<file path="config.mk">
export PLATFORM = ihp-sg13g2
export DESIGN_NAME = reset_seq_flat
export DESIGN_NICKNAME = d
export VERILOG_FILES = /design/src/rtl/reset_seq_if.sv /design/src/rtl/reset_seq.sv /design/src/flat_wrapper.sv
export SDC_FILE = /design/constraint.sdc
export NUM_CORES = 1
export LEC_CHECK = 0
export BUFFER_PORTS_ARGS = -buffer_cell sg13g2_buf_1
export CAP_MARGIN = 20
export CORE_ASPECT_RATIO = 1.5
export CORE_MARGIN = 20
export CORE_UTILIZATION = 42
export CTS_BUF_LIST = sg13g2_buf_8
export DETAILED_ROUTE_END_ITERATION = 10
export SLEW_MARGIN = 20
export SYNTH_ARGS = -nofsm -noshare
export SYNTH_HDL_FRONTEND = slang
export SYNTH_SLANG_ARGS = --single-unit
</file>
<file path="constraint.sdc">
create_clock -name clk -period 3.1 [get_ports clk]
set_input_delay 0.62 -clock clk [delete_from_list [all_inputs] [get_ports clk]]
set_output_delay 0.62 -clock clk [all_outputs]
set_load 0.01 [all_outputs]
</file>
<file path="src/rtl/reset_seq_if.sv">
// reset_seq_if: bundle of the PLL-lock, software-reset and watchdog inputs and
// the staged reset outputs of reset_seq.
//   master : drives pll_lock, sw_rst_req, wdt_en, wdt_kick, wdt_timeout and
//            observes rst_out, all_done, cause (PLL wrapper / system side)
//   slave  : the reset sequencer itself
interface reset_seq_if #(
  parameter int NUM_OUT = 4,
  parameter int WDT_W   = 16
);
  logic               pll_lock;
  logic               sw_rst_req;
  logic               wdt_en;
  logic               wdt_kick;
  logic [WDT_W-1:0]   wdt_timeout;
  logic [NUM_OUT-1:0] rst_out;
  logic               all_done;
  logic [1:0]         cause;

  modport master (
    output pll_lock, sw_rst_req, wdt_en, wdt_kick, wdt_timeout,
    input  rst_out, all_done, cause
  );

  modport slave (
    input  pll_lock, sw_rst_req, wdt_en, wdt_kick, wdt_timeout,
    output rst_out, all_done, cause
  );
endinterface

</file>
<file path="src/rtl/reset_seq.sv">
// reset_seq: staged reset generator sitting between the PLL and the system.
// Waits for a filtered, stable PLL lock, then a 2^CNT_W-cycle settle period,
// then releases NUM_OUT active-high resets one at a time, STAGE_GAP cycles
// apart (bit 0 first). Lock loss, a software request or a watchdog timeout
// throws every output back into reset together; the reason is kept in cause.
// Ports:
//   clk     : system clock (PLL output)
//   reset_n : asynchronous active-low power-on clear
//   bus     : reset_seq_if.slave -- pll_lock (async), sw_rst_req, wdt_en,
//             wdt_kick, wdt_timeout in; rst_out, all_done, cause out
module reset_seq #(
  parameter int NUM_OUT   = 4,
  parameter int CNT_W     = 8,
  parameter int LOCK_FILT = 4,
  parameter int STAGE_GAP = 16,
  parameter int WDT_W     = 16
) (
  input  logic             clk,
  input  logic             reset_n,
  reset_seq_if.slave       bus
);

  localparam int FILT_W   = $clog2(LOCK_FILT + 1);
  localparam int GAP_W    = $clog2(STAGE_GAP + 1);
  localparam int STG_W    = (NUM_OUT > 1) ? $clog2(NUM_OUT) : 1;
  localparam int LAST_STG = (NUM_OUT > 1) ? NUM_OUT - 2 : 0;

  localparam logic [1:0] CAUSE_POR  = 2'd0;
  localparam logic [1:0] CAUSE_LOCK = 2'd1;
  localparam logic [1:0] CAUSE_SW   = 2'd2;
  localparam logic [1:0] CAUSE_WDT  = 2'd3;

  typedef enum logic [1:0] {HOLD, WAIT, RELEASE, RUN} state_t;

  state_t             state_reg;
  logic               sync1_reg;
  logic               lock_s_reg;
  logic [FILT_W-1:0]  filt_reg;
  logic [CNT_W-1:0]   cnt_reg;
  logic [STG_W-1:0]   stg_reg;
  logic [GAP_W-1:0]   gap_reg;
  logic [WDT_W-1:0]   wdt_reg;
  logic [NUM_OUT-1:0] rst_out_reg;
  logic               all_done_reg;
  logic [1:0]         cause_reg;

  logic               wdt_on;
  logic               wdt_trip;
  logic               reenter;
  logic [NUM_OUT-1:0] rst_shift;

  // A kick on the trip edge suppresses the trip.
  assign wdt_on    = bus.wdt_en && (bus.wdt_timeout != '0);
  assign wdt_trip  = (state_reg == RUN) && wdt_on && !bus.wdt_kick &&
                     (wdt_reg == bus.wdt_timeout - WDT_W'(1));
  assign reenter   = (state_reg != HOLD) &&
                     (!lock_s_reg || wdt_trip || bus.sw_rst_req);
  // Outputs release bit 0 first, so each stage is a left shift of the mask;
  // this keeps the vector monotonic (bits only ever fall while releasing).
  assign rst_shift = rst_out_reg << 1;

  always_ff @(posedge clk or negedge reset_n) begin
    if (!reset_n) begin
      state_reg    <= HOLD;
      sync1_reg    <= 1'b0;
      lock_s_reg   <= 1'b0;
      filt_reg     <= '0;
      cnt_reg      <= '0;
      stg_reg      <= '0;
      gap_reg      <= '0;
      wdt_reg      <= '0;
      rst_out_reg  <= '1;
      all_done_reg <= 1'b0;
      cause_reg    <= CAUSE_POR;
    end else begin
      sync1_reg  <= bus.pll_lock;
      lock_s_reg <= sync1_reg;

      if (reenter) begin
        state_reg    <= HOLD;
        rst_out_reg  <= '1;
        all_done_reg <= 1'b0;
        filt_reg     <= '0;
        cnt_reg      <= '0;
        stg_reg      <= '0;
        gap_reg      <= '0;
        wdt_reg      <= '0;
        // Priority: lock loss, then watchdog, then software request.
        if (!lock_s_reg)   cause_reg <= CAUSE_LOCK;
        else if (wdt_trip) cause_reg <= CAUSE_WDT;
        else               cause_reg <= CAUSE_SW;
      end else begin
        case (state_reg)
          HOLD: begin
            if (!lock_s_reg) begin
              filt_reg <= '0;
            end else if (filt_reg == FILT_W'(LOCK_FILT - 1)) begin
              state_reg <= WAIT;
              cnt_reg   <= '0;
              filt_reg  <= '0;
            end else begin
              filt_reg <= filt_reg + FILT_W'(1);
            end
          end
          WAIT: begin
            cnt_reg <= cnt_reg + CNT_W'(1);
            if (cnt_reg == '1) begin
              rst_out_reg <= rst_shift;
              stg_reg     <= '0;
              gap_reg     <= '0;
              if (NUM_OUT == 1) begin
                state_reg    <= RUN;
                all_done_reg <= 1'b1;
              end else begin
                state_reg <= RELEASE;
              end
            end
          end
          RELEASE: begin
            if (gap_reg == GAP_W'(STAGE_GAP - 1)) begin
              gap_reg     <= '0;
              rst_out_reg <= rst_shift;
              stg_reg     <= stg_reg + STG_W'(1);
              // stg counts releases after bit 0; the last one ends the sequence
              if (stg_reg == STG_W'(LAST_STG)) begin
                state_reg    <= RUN;
                all_done_reg <= 1'b1;
              end
            end else begin
              gap_reg <= gap_reg + GAP_W'(1);
            end
          end
          RUN: begin
            if (!wdt_on || bus.wdt_kick) wdt_reg <= '0;
            else                         wdt_reg <= wdt_reg + WDT_W'(1);
          end
          default: state_reg <= HOLD;
        endcase
      end
    end
  end

  assign bus.rst_out  = rst_out_reg;
  assign bus.all_done = all_done_reg;
  assign bus.cause    = cause_reg;

endmodule

</file>
<file path="src/flat_wrapper.sv">
// flat-port wrapper written by rule: the top's interface ports become plain ports
module reset_seq_flat 
#(
  parameter int NUM_OUT   = 4,
  parameter int CNT_W     = 8,
  parameter int LOCK_FILT = 4,
  parameter int STAGE_GAP = 16,
  parameter int WDT_W     = 16
)
  (clk, reset_n, bus_pll_lock, bus_sw_rst_req, bus_wdt_en, bus_wdt_kick, bus_wdt_timeout, bus_rst_out, bus_all_done, bus_cause);
  reset_seq_if #(.NUM_OUT(NUM_OUT), .WDT_W(WDT_W)) bus_i ();
  input  logic clk;
  input  logic reset_n;
  input wire logic [$bits(bus_i.pll_lock)-1:0] bus_pll_lock;
  input wire logic [$bits(bus_i.sw_rst_req)-1:0] bus_sw_rst_req;
  input wire logic [$bits(bus_i.wdt_en)-1:0] bus_wdt_en;
  input wire logic [$bits(bus_i.wdt_kick)-1:0] bus_wdt_kick;
  input wire logic [$bits(bus_i.wdt_timeout)-1:0] bus_wdt_timeout;
  output wire logic [$bits(bus_i.rst_out)-1:0] bus_rst_out;
  output wire logic [$bits(bus_i.all_done)-1:0] bus_all_done;
  output wire logic [$bits(bus_i.cause)-1:0] bus_cause;
  assign bus_i.pll_lock = bus_pll_lock;
  assign bus_i.sw_rst_req = bus_sw_rst_req;
  assign bus_i.wdt_en = bus_wdt_en;
  assign bus_i.wdt_kick = bus_wdt_kick;
  assign bus_i.wdt_timeout = bus_wdt_timeout;
  assign bus_rst_out = bus_i.rst_out;
  assign bus_all_done = bus_i.all_done;
  assign bus_cause = bus_i.cause;
  reset_seq #(.NUM_OUT(NUM_OUT), .CNT_W(CNT_W), .LOCK_FILT(LOCK_FILT), .STAGE_GAP(STAGE_GAP), .WDT_W(WDT_W)) u_core (.clk(clk), .reset_n(reset_n), .bus(bus_i));
endmodule
</file>
* Word level (Yosys, flattened, before mapping) *
Cells that the tools add are included.

word-level totals
  output and inout port bits = 7
  word-level logic and storage cells = 93
  bits in registers = 45
  bits of input ports = 22

cells by class
  equal/unequal tests = 13
  reductions and logical operators = 27
  mux-type cells = 36
  add/sub/neg operators = 6

operator list
  kind                   number
  $mux 16                3
  $mux 8                 3
  $mux 2                 10
  $add 16x1->16 const B  1
  $eq 16x16->1           1
  $pmux 8 s2             1
  $reduce_bool 16->1     1
  $sub 16x1->16 const B  1
  $mux 5                 3
  $ne 3x1->1 const B     5
  $mux 3                 4
  $mux 4                 3
  $reduce_bool 2->1      6
  $pmux 5 s2             1
  $reduce_and 3->1       3
  $add 8x1->8 const B    1
  $eq 8x8->1 const B     1
  $pmux 4 s2             1
  $eq 2x2->1 const B     3
  $pmux 2 s3             1
  $reduce_and 6->1       1
  $reduce_bool 3->1      2
  $add 5x1->5 const B    1
  $eq 5x4->1 const B     1
  other kinds (12)       24

* Logic depth before layout (Yosys ltp) *
Gate-level depths: netlist of the first run.

  depth after elaboration = 10
  gate-level depth with buffers = 10
  depth with buffers taken out = 8

* Least setup slack after synthesis of the first run *
OpenSTA, ideal clock, no wires.

  path kind = input -> register
  from = input bus_wdt_timeout[0]
  to = register u_core.stg_reg[0]
  cell stages on the path = 8
  data arrival time = 1.996 ns
  path buffers = 0
  data required time = 2.978 ns
  slack = 0.982 ns
  cell sequence = nor4_2 -> a21o_1 -> nand4_1 -> or4_1 -> or4_1 -> or3_1 -> a21oi_2 -> mux2_1

between the ends
  cells in the longest elaborated chain, start to end = 10
  elaborated cells on any way between the ends = 15
  classes of those cells = add/sub: 1; eq/ne: 3; mux: 1; reduce/logical: 10

ends and longest elaborated chain
  element                                                                  RTL line            RTL
  start: declaration                                                       flat_wrapper.sv:18  input wire logic [$bits(bus_i.wdt_timeout)-1:0] bus_wdt_timeout;
  branches (longest 4 deep; another with $sub 16x1->16)                    n/a
  $logic_and 1x1->1 *                                                      reset_seq.sv:54     assign wdt_trip = (state_reg == RUN) && wdt_on && !bus.wdt_kick &&
  $logic_or 1x1->1 * (2 in a row)                                          reset_seq.sv:57     (!lock_s_reg || wdt_trip || bus.sw_rst_req);
  $logic_and 1x1->1 *                                                      reset_seq.sv:56     assign reenter = (state_reg != HOLD) &&
  $ne 3x1->1 (no source line) / $reduce_bool 3->1 (equally long branches)  n/a
  $reduce_and 3->1 (no source line)                                        n/a
  end signal: assignment                                                   reset_seq.sv:123    stg_reg <= stg_reg + STG_W'(1);
  end: declaration                                                         reset_seq.sv:40     logic [STG_W-1:0] stg_reg;

Every way passes the cells marked *.
A chain may end at the register's enable or synchronous reset.

* Worst setup path after layout of the first run *
  from = input bus_wdt_timeout[0]
  to = register u_core.wdt_reg[7]

between the ends
  cells in the longest elaborated chain, start to end = 9
  elaborated cells on any way between the ends = 16
  classes of those cells = add/sub: 1; eq/ne: 1; mux: 3; reduce/logical: 11

ends and longest elaborated chain
  element                                                RTL line          RTL
  branches (longest 9 deep; another with $sub 16x1->16)  n/a
  end signal: assignment                                 reset_seq.sv:135  else wdt_reg <= wdt_reg + WDT_W'(1);
  end: declaration                                       reset_seq.sv:42   logic [WDT_W-1:0] wdt_reg;

Parallel ways; which one is timed is not known. The select of a mux whose other input is x is not followed.

==> results of run 1 <==
-- metal layers --
metal   part of all wire  GRT usage
Metal3              0.39     0.0793
Metal4             0.024          0
Metal2              0.59      0.170
Metal5                 0          0
-- through the flow --
| stage | setup WS, ps | instances |
|---|---|---|
| floorplan | 982 | 350 |
| finish | 650 | 395 |
| global route | 467 | 395 |
| detailed placement | 451 | 383 |
| global placement | 530 | 383 |
| CTS | 649 | 395 |
-- synth_stat cells (all sizes together) --
cell type | instances | area [um^2]
nor3 | 14 | 134
a21o | 10 | 127
a21oi | 23 | 220
dfrbpq | 45 | 2200
and2 | 12 | 109
nand3b | 5 | 63.5
nand3 | 20 | 181
and3 | 4 | 50.8
o21ai | 45 | 408
mux2 | 8 | 149
inv | 15 | 81.6
or2 | 3 | 27.2
nand4 | 10 | 109
xnor2 | 11 | 160
nor2 | 33 | 240
nor4 | 6 | 76.2
nor2b | 8 | 72.6
or3 | 1 | 12.7
nand2 | 29 | 210
a22oi | 2 | 21.7
a221oi | 2 | 29.0
nand2b | 16 | 145
buf | 11 | 98.0
and4 | 2 | 30.8
or4 | 6 | 90.7
xor2 | 9 | 131
-- how the worst max path moves through the flow --
stage / slack [ps] / from / end / depth (start not counted)
2_1_floorplan: 980 / bus_wdt_timeout[0] / u_core.stg_reg[0]$_DFFE_PN0P_ / 8
3_3_place_gp: 530 / bus_wdt_timeout[0] / u_core.wdt_reg[14]$_DFFE_PN0P_ / 10
3_5_place_dp: 450 / bus_wdt_timeout[0] / u_core.wdt_reg[7]$_DFFE_PN0P_ / 10
4_1_cts: 650 / bus_wdt_timeout[0] / u_core.wdt_reg[7]$_DFFE_PN0P_ / 10
5_1_grt: 470 / bus_wdt_timeout[0] / u_core.wdt_reg[15]$_DFFE_PN0P_ / 10
6_report: 650 / bus_wdt_timeout[0] / u_core.wdt_reg[7]$_DFFE_PN0P_ / 10
-- power breakdown --
part,internal [mW],total (mW),switching [mW]
logic,0.0907,0.228,0.137
clock network,0.216,0.366,0.149
registers,0.868,0.898,0.0295
-- critical path: cells and delay by family --
family          cells  cell delay, ps
simple gates        6            1210
buf+inv             2             270
mux                 1             220
compound gates      1             180
-- kinds of logic (layout without fill, tap and decap cells) --
logic type             count (synthesis)  after routing
flip-flops                            45             45
AND/OR/NAND/NOR                      169            169
multiplexers                           8              8
buffers and inverters                 26             71
AO/OA/AOI/OAI                         82             82
XOR/XNOR                              20             20
-- area by class of cell --
class | count | share of cell area
clock buffers | 9 | 0.0377
clock inverters | 3 | 0.00290
inverters | 15 | 0.0145
multi-input cells | 279 | 0.497
flip-flops and latches | 45 | 0.391
repair buffers | 44 | 0.0567
-- cells in the final DEF, fill, tap and decap left out, drive strengths merged --
cell type  count
a21o          10
a21oi         23
a221oi         2
a22oi          2
and2          12
and3           4
and4           2
buf           53
dfrbpq        45
inv           18
mux2           8
nand2         29
nand2b        16
nand3         20
nand3b         5
nand4         10
nor2          33
nor2b          8
nor3          14
nor4           6
o21ai         45
or2            3
or3            1
or4            6
xnor2         11
xor2           9
==> run metrics, run 1 <==
Inserted Clock Buffers=9; slowest CP cell=nand3_1; XOR/XNOR Fraction of Synth Area=0.0560; Seq cells post-synth=45; WL/cell=approximately 24 um; initial antenna violation count=0; Area Overhead vs Synth=8.68%; main combinational cell family by area after synthesis=simple AND/OR/NAND/NOR gates; Syn. warnings=1; Crit. End Element=flip-flop; nets=416; reg2reg start=u_core.wdt_reg[0]$_DFFE_PN0P_; DR WL Metal4=237 um; Power Dens Cells=265 nW/um^2; Antenna Cells=0; Max Cap Viol=0; Hold Path End=u_core.lock_s_reg$_DFF_PN0_; CTS resizes=0; Cell Area, Placed=5400 um^2; register area=2200 um^2; Via density=6.44; initial DRC count=123; Min Clock Period, post-route=approximately 2500 ps; Max stage delay on crit path=340 ps; Leak Pwr=410 nW; hold path depth=0; Finished Core Util=0.472; max reg flops=16; post-synthesis sequential area ratio=0.425; type of the worst setup path=input pin to flip-flop; H-tree levels=3; final hold vios=0; DRC=0; fillers=741; crit-path max FO=8; Sink Count=45; max-fanout violation count=0; fmax=about 410 MHz; Hold Path Origin=u_core.sync1_reg$_DFF_PN0_; Compound-Gate Fraction of Synth Area=0.155; vias in the first global route=2,487; clk buf depth=2; Die X=131 um; I/O pin count=29; Detailed Place HPWL=7660 um; tightest hold margin=191 ps; Metal3 wire length=3730 um; RSZ-0062 raised after global routing=false; multi-input logic area=2800 um^2; design area=5630 um^2; CP dominant cell by count=buf_1; Worst EP arrival=2500 ps; largest net degree at the start of global routing=9; Die ar.=23,000 um^2; drt pass-1 iters=4; Starting Density=0.434; clock tree root buffer cell=buf_8; global-route wire length before repair=15,300 um; Simple-Gate Fraction of Synth Area=0.300; Worst-path clk slew=around 30 ps; Syn Nets=approximately 370; syn_area_per_cell=14.8 um^2; DRT Wirelength=9680 um; Final setup viols=0; worst vdd ir=0.00133 V; Mapped Area=between 5000 and 6000 um^2; Final TNS setup=0 ps; max-slew violation count=0; core area=11,900 um^2; num tapcells=0; I/O Buffers=28; CTS tree=done; skew final=4.42 ps; WL Metal2=~5700 um; worst slew margin relative to its limit=0.856; total power=1.49 mW; setup repair bufs after CTS=0; setup slack, reg-to-reg=1310 ps; CP cell instances=buf_1, nor4_2, nand3_1, nor3_1, mux2_1, nor3_2, a21oi_2, buf_1, nand2_1, nor2_1; CP Data Required Time=3150 ps; GR Overflow Total=0; cell count after synthesis=350; worst hold path type=flip-flop to flip-flop; Skew-Pair Late Insertion Delay=170 ps; Die Y=176 um; post-synthesis mux area share=0.0287; outcome=complete, no violations; crit start category=input pin; Placer Congestion=about 0.50; layout cell share with drive strength beyond 1=0.0456; Rows=35; Total Routing Usage GR=0.0593; reg2reg path depth=8; reg-to-reg endpoint=u_core.wdt_reg[15]$_DFFE_PN0P_; antenna-violating nets left=0; Distinct cells, synth=34; final period utilization=0.790; Post-CTS Hold Buffers=0; DR vias=2,545; Worst-Margin Slew=360 ps
Note: power is estimated with default switching activity, not from simulation.
==> run 2, diff against run 1 <==
clock period = 2.4 ns   (was 3.1 ns; I/O delays follow)
==> run metrics, run 2 (synthesized netlist as in run 1, its figures left out) <==
worst vdd ir=around 0.0026 V; DRT Wirelength=9770 um; DR vias=2,585; most common cell after layout, fill and taps aside=buf_1; total power=between 1.5 and 2 mW; max-fanout violation count=0; layout cell share with drive strength beyond 1=0.0522; commonest non-fill, non-tap cells in the layout=48 x buf_1, 45 x o21ai_1, 45 x dfrbpq_1; reg2reg path depth=8; worst hold path type=flip-flop to flip-flop; top cell family by delay on the critical path=simple AND/OR/NAND/NOR gates; vias in the first global route=2,466; Post-CTS Hold Buffers=0; final period utilization=0.883; RSZ-0062 raised after global routing=false; Die Y=176 um; Max Cap Viol=0; initial antenna violation count=0; Antenna Cells=0; Leak Pwr=just over 400 nW; Worst-path clk slew=30 ps; Rows=35; worst slew margin relative to its limit=0.849; drt pass-1 iters=4; Die ar.=23,000 um^2; WL/cell=24.3 um; Via density=about 6.4; Final TNS setup=0 ps; antenna-violating nets left=0; Area Overhead vs Synth=10.0%; Die X=131 um; Power Dens Cells=341 nW/um^2; Max stage delay on crit path=260 ps; Final setup viols=0; CTS resizes=0; skew final=4.07 ps; Placer Congestion=0.500; Worst-Margin Slew=around 380 ps; I/O pin count=29; Sink Count=45; max-slew violation count=0; Inserted Clock Buffers=9; CP cell instances=buf_1, nor4_2, nand3_1, buf_1, or4_1, and4_2, nor3_1, a21oi_2, buf_8, buf_2, a21oi_1; design area=5700 um^2; H-tree levels=3; core area=roughly 12,000 um^2; fillers=743; CP dominant cell by count=buf_1; Total Routing Usage GR=0.0604; fmax=472 MHz; final hold vios=0; number of non-filler instances in the completed layout=~400; Worst EP arrival=2160 ps; type of the worst setup path=input pin to flip-flop; setup repair bufs after CTS=0; GR Overflow Total=0; max reg flops=16; Cell Area, Placed=5470 um^2; Detailed Place HPWL=7830 um; CP Data Required Time=between 2000 and 2500 ps; hold path depth=0; setup slack, reg-to-reg=590 ps; crit-path max FO=8; clk buf depth=2; DRC=0; Min Clock Period, post-route=2120 ps; Crit. End Element=flip-flop; I/O Buffers=28; worst path bufs/invs=4; CTS tree=done; Starting Density=0.434; slowest CP cell=nor4_2; clock tree root buffer cell=buf_8; global-route wire length before repair=about 16,000 um; num tapcells=0; largest net degree at the start of global routing=9; crit start category=input pin; nets=423; Skew-Pair Late Insertion Delay=170 ps; outcome=complete, no violations; initial DRC count=139; Inst Count DP=390; Crit path depth=11
[run 2: changes by cell type in the layout (fill, tap and decap cells not counted)]
cell and delta:
buf_1 +4, buf_2 +2, buf_8 +1
[run 2: worst paths after layout]
check	startpoint	endpoint
worst max-delay path	bus_wdt_timeout[0]	u_core.bus.cause[1]$_DFFE_PN0P_
worst min-delay path	u_core.sync1_reg$_DFF_PN0_	u_core.lock_s_reg$_DFF_PN0_
worst max register to register	u_core.wdt_reg[0]$_DFFE_PN0P_	u_core.wdt_reg[15]$_DFFE_PN0P_
worst min register to register	u_core.sync1_reg$_DFF_PN0_	u_core.lock_s_reg$_DFF_PN0_
max in group asynchronous	reset_n	u_core.state_reg[1]$_DFFE_PN0P_
min in group asynchronous	reset_n	u_core.cnt_reg[0]$_DFFE_PN0P_
[run 2: metrics by stage]
| stage | setup slack, ps | utilization | hold WS (ps) |
|---|---|---|---|
| floorplan | 422 | - | 184 |
| global placement | 152 | 0.459 | 190 |
| detailed placement | 110 | 0.459 | 186 |
| CTS | 299 | 0.478 | 194 |
| global route | 204 | 0.478 | 200 |
| finish | 282 | 0.478 | 193 |
[run 2: cell type report]
class	instances	area [um^2]	share of cell area
repair buffers	51	390	0.0684
flip-flops and latches	45	2200	0.387
clock inverters	3	16.3	0.00286
inverters	15	81.6	0.0143
clock buffers	9	212	0.0372
multi-input cells	279	2800	0.491
[run 2: per-layer routing]
layer / GRT usage / wire [um]
Metal3: 0.0808 / 3830
Metal5: 0 / 3
Metal2: 0.173 / 5710
Metal4: 0.000827 / 234
[run 2: power by group]
| part | internal [mW] | switching (mW) | total (mW) |
|---|---|---|---|
| logic | 0.131 | 0.183 | 0.314 |
| clock network | 0.279 | 0.193 | 0.473 |
| registers | 1.12 | 0.0351 | 1.16 |
| total | 1.53 | 0.412 | 1.94 |
==> run 3, diff against run 2 <==
PLACE_DENSITY = 0.57   (was not set)
SETUP_SLACK_MARGIN = 0.3   (was not set)
==> run metrics, run 3 (synthesized netlist as in run 1, its figures left out) <==
max-slew violation count=0; Worst-path clk slew=about 30 ps; worst hold path type=flip-flop to flip-flop; initial antenna violation count=0; num tapcells=0; reg2reg start=u_core.wdt_reg[0]$_DFFE_PN0P_; DR WL Metal4=about 240 um; I/O Buffers=28; crit start category=input pin; Leak Pwr=between 400 and 500 nW; Final TNS setup=0 ps; Rows=35; Post-CTS Hold Buffers=0; Area Overhead vs Synth=11.3%; most common cell after layout, fill and taps aside=buf_1; WL Metal2=approximately 6000 um; commonest non-fill, non-tap cells in the layout=52 x buf_1, 45 x o21ai_1, 45 x dfrbpq_1; Die Y=between 150 and 200 um; DRT Wirelength=between 10,000 and 15,000 um; Crit. End Element=flip-flop; fmax=around 500 MHz; crit-path max FO=5; core area=11,900 um^2; setup slack, reg-to-reg=a little under 600 ps; Min Clock Period, post-route=around 2000 ps; crit path launch=bus_wdt_timeout[0]; RSZ-0062 raised after global routing=false; final hold vios=0; DRC=0; nets=430; Die X=131 um; initial DRC count=126; vias in the first global route=2,532; Inst Count DP=391; Metal3 wire length=3790 um; fin worst setup slack=about 390 ps; worst setup path endpoint=u_core.bus.rst_out[1]$_DFFE_PN1P_; Final setup viols=0; max-fanout violation count=0; outcome=complete, no violations; Power Dens Cells=338 nW/um^2; Skew-Pair Late Insertion Delay=180 ps; final period utilization=0.836; WL/cell=24.6 um; Starting Density=0.434; Antenna Cells=0; antenna-violating nets left=0; clock tree root buffer cell=buf_8; CP Data Required Time=between 2000 and 2500 ps; Detailed Place HPWL=7880 um; number of non-filler instances in the completed layout=409; Max Cap Viol=0; Inserted Clock Buffers=9; type of the worst setup path=input pin to flip-flop; DR vias=2,615; Total Routing Usage GR=0.0626; GR Overflow Total=0; Placer Congestion=slightly below 0.5; Via density=6.39; worst slew margin relative to its limit=0.875; Worst-Margin Slew=313 ps; clk buf depth=2; worst vdd ir=about 0.0027 V; drt pass-1 iters=4; max reg flops=16; reg-to-reg endpoint=u_core.wdt_reg[15]$_DFFE_PN0P_; CTS tree=done; Sink Count=45; largest net degree at the start of global routing=9; I/O pin count=29; global-route wire length before repair=16,000 um; layout cell share with drive strength beyond 1=0.0636; Die ar.=23,000 um^2; H-tree levels=3; worst slack, placed=121 ps; skew final=~5.0 ps; Worst EP arrival=2060 ps; reg2reg path depth=8
## run 3: how the worst min path moves through the flow
stage	from	to	slack, ps	depth (start not counted)
4_1_cts	u_core.sync1_reg$_DFF_PN0_	u_core.lock_s_reg$_DFF_PN0_	200	0
6_report	u_core.sync1_reg$_DFF_PN0_	u_core.lock_s_reg$_DFF_PN0_	200	0
5_1_grt	u_core.sync1_reg$_DFF_PN0_	u_core.lock_s_reg$_DFF_PN0_	210	0
3_3_place_gp	u_core.sync1_reg$_DFF_PN0_	u_core.lock_s_reg$_DFF_PN0_	190	0
2_1_floorplan	u_core.sync1_reg$_DFF_PN0_	u_core.lock_s_reg$_DFF_PN0_	180	0
3_5_place_dp	u_core.sync1_reg$_DFF_PN0_	u_core.lock_s_reg$_DFF_PN0_	190	0
## run 3: per-stage QoR
stage                     cell area (um^2)  hold WS [ps]   util  power, mW
after floorplan                       5180           184      -       1.37
after global placement                5470           192  0.458       1.47
after detailed placement              5470           187  0.458       1.48
after CTS                             5700           201  0.478       1.96
after global routing                  5770           207  0.483       2.04
final                                 5770           195  0.483       1.95
## run 3: final cells by class
cell class | count | area (um^2)
Inverter | 15 | 81.6
Timing Repair Buffer | 58 | 437
Multi-Input combinational cell | 279 | 2820
Sequential cell | 45 | 2200
Clock buffer | 9 | 212
Fill cell | 743 | 6170
Clock inverter | 3 | 16.3
## run 3: timing repair
item / CTS / global route
setup buffers: 0 / 6
resized for setup: 0 / 5
endpoints found under the setup margin: 0 / 21
## run 3: power breakdown
part	total [mW]	switching [mW]	internal [mW]
combinational	0.312	0.184	0.128
clock	0.482	0.203	0.279
sequential	1.16	0.0363	1.12
## run 3: routing by layer
metal | GRT usage | share of wire | up-vias
Metal1 | - | - | 1378
Metal5 | 0 | 0 | -
Metal3 | 0.0848 | 0.38 | 57
Metal4 | 0 | 0.024 | 0
Metal2 | 0.179 | 0.60 | 1180
## run 3: worst max-delay path, cell delays in order
cell	delay, ps
buf_1	100
nor4_2	170
buf_2	130
a21o_1	110
nand4_1	140
or4_1	240
or4_1	200
or3_1	170
a21oi_2	140
mux2_1	190
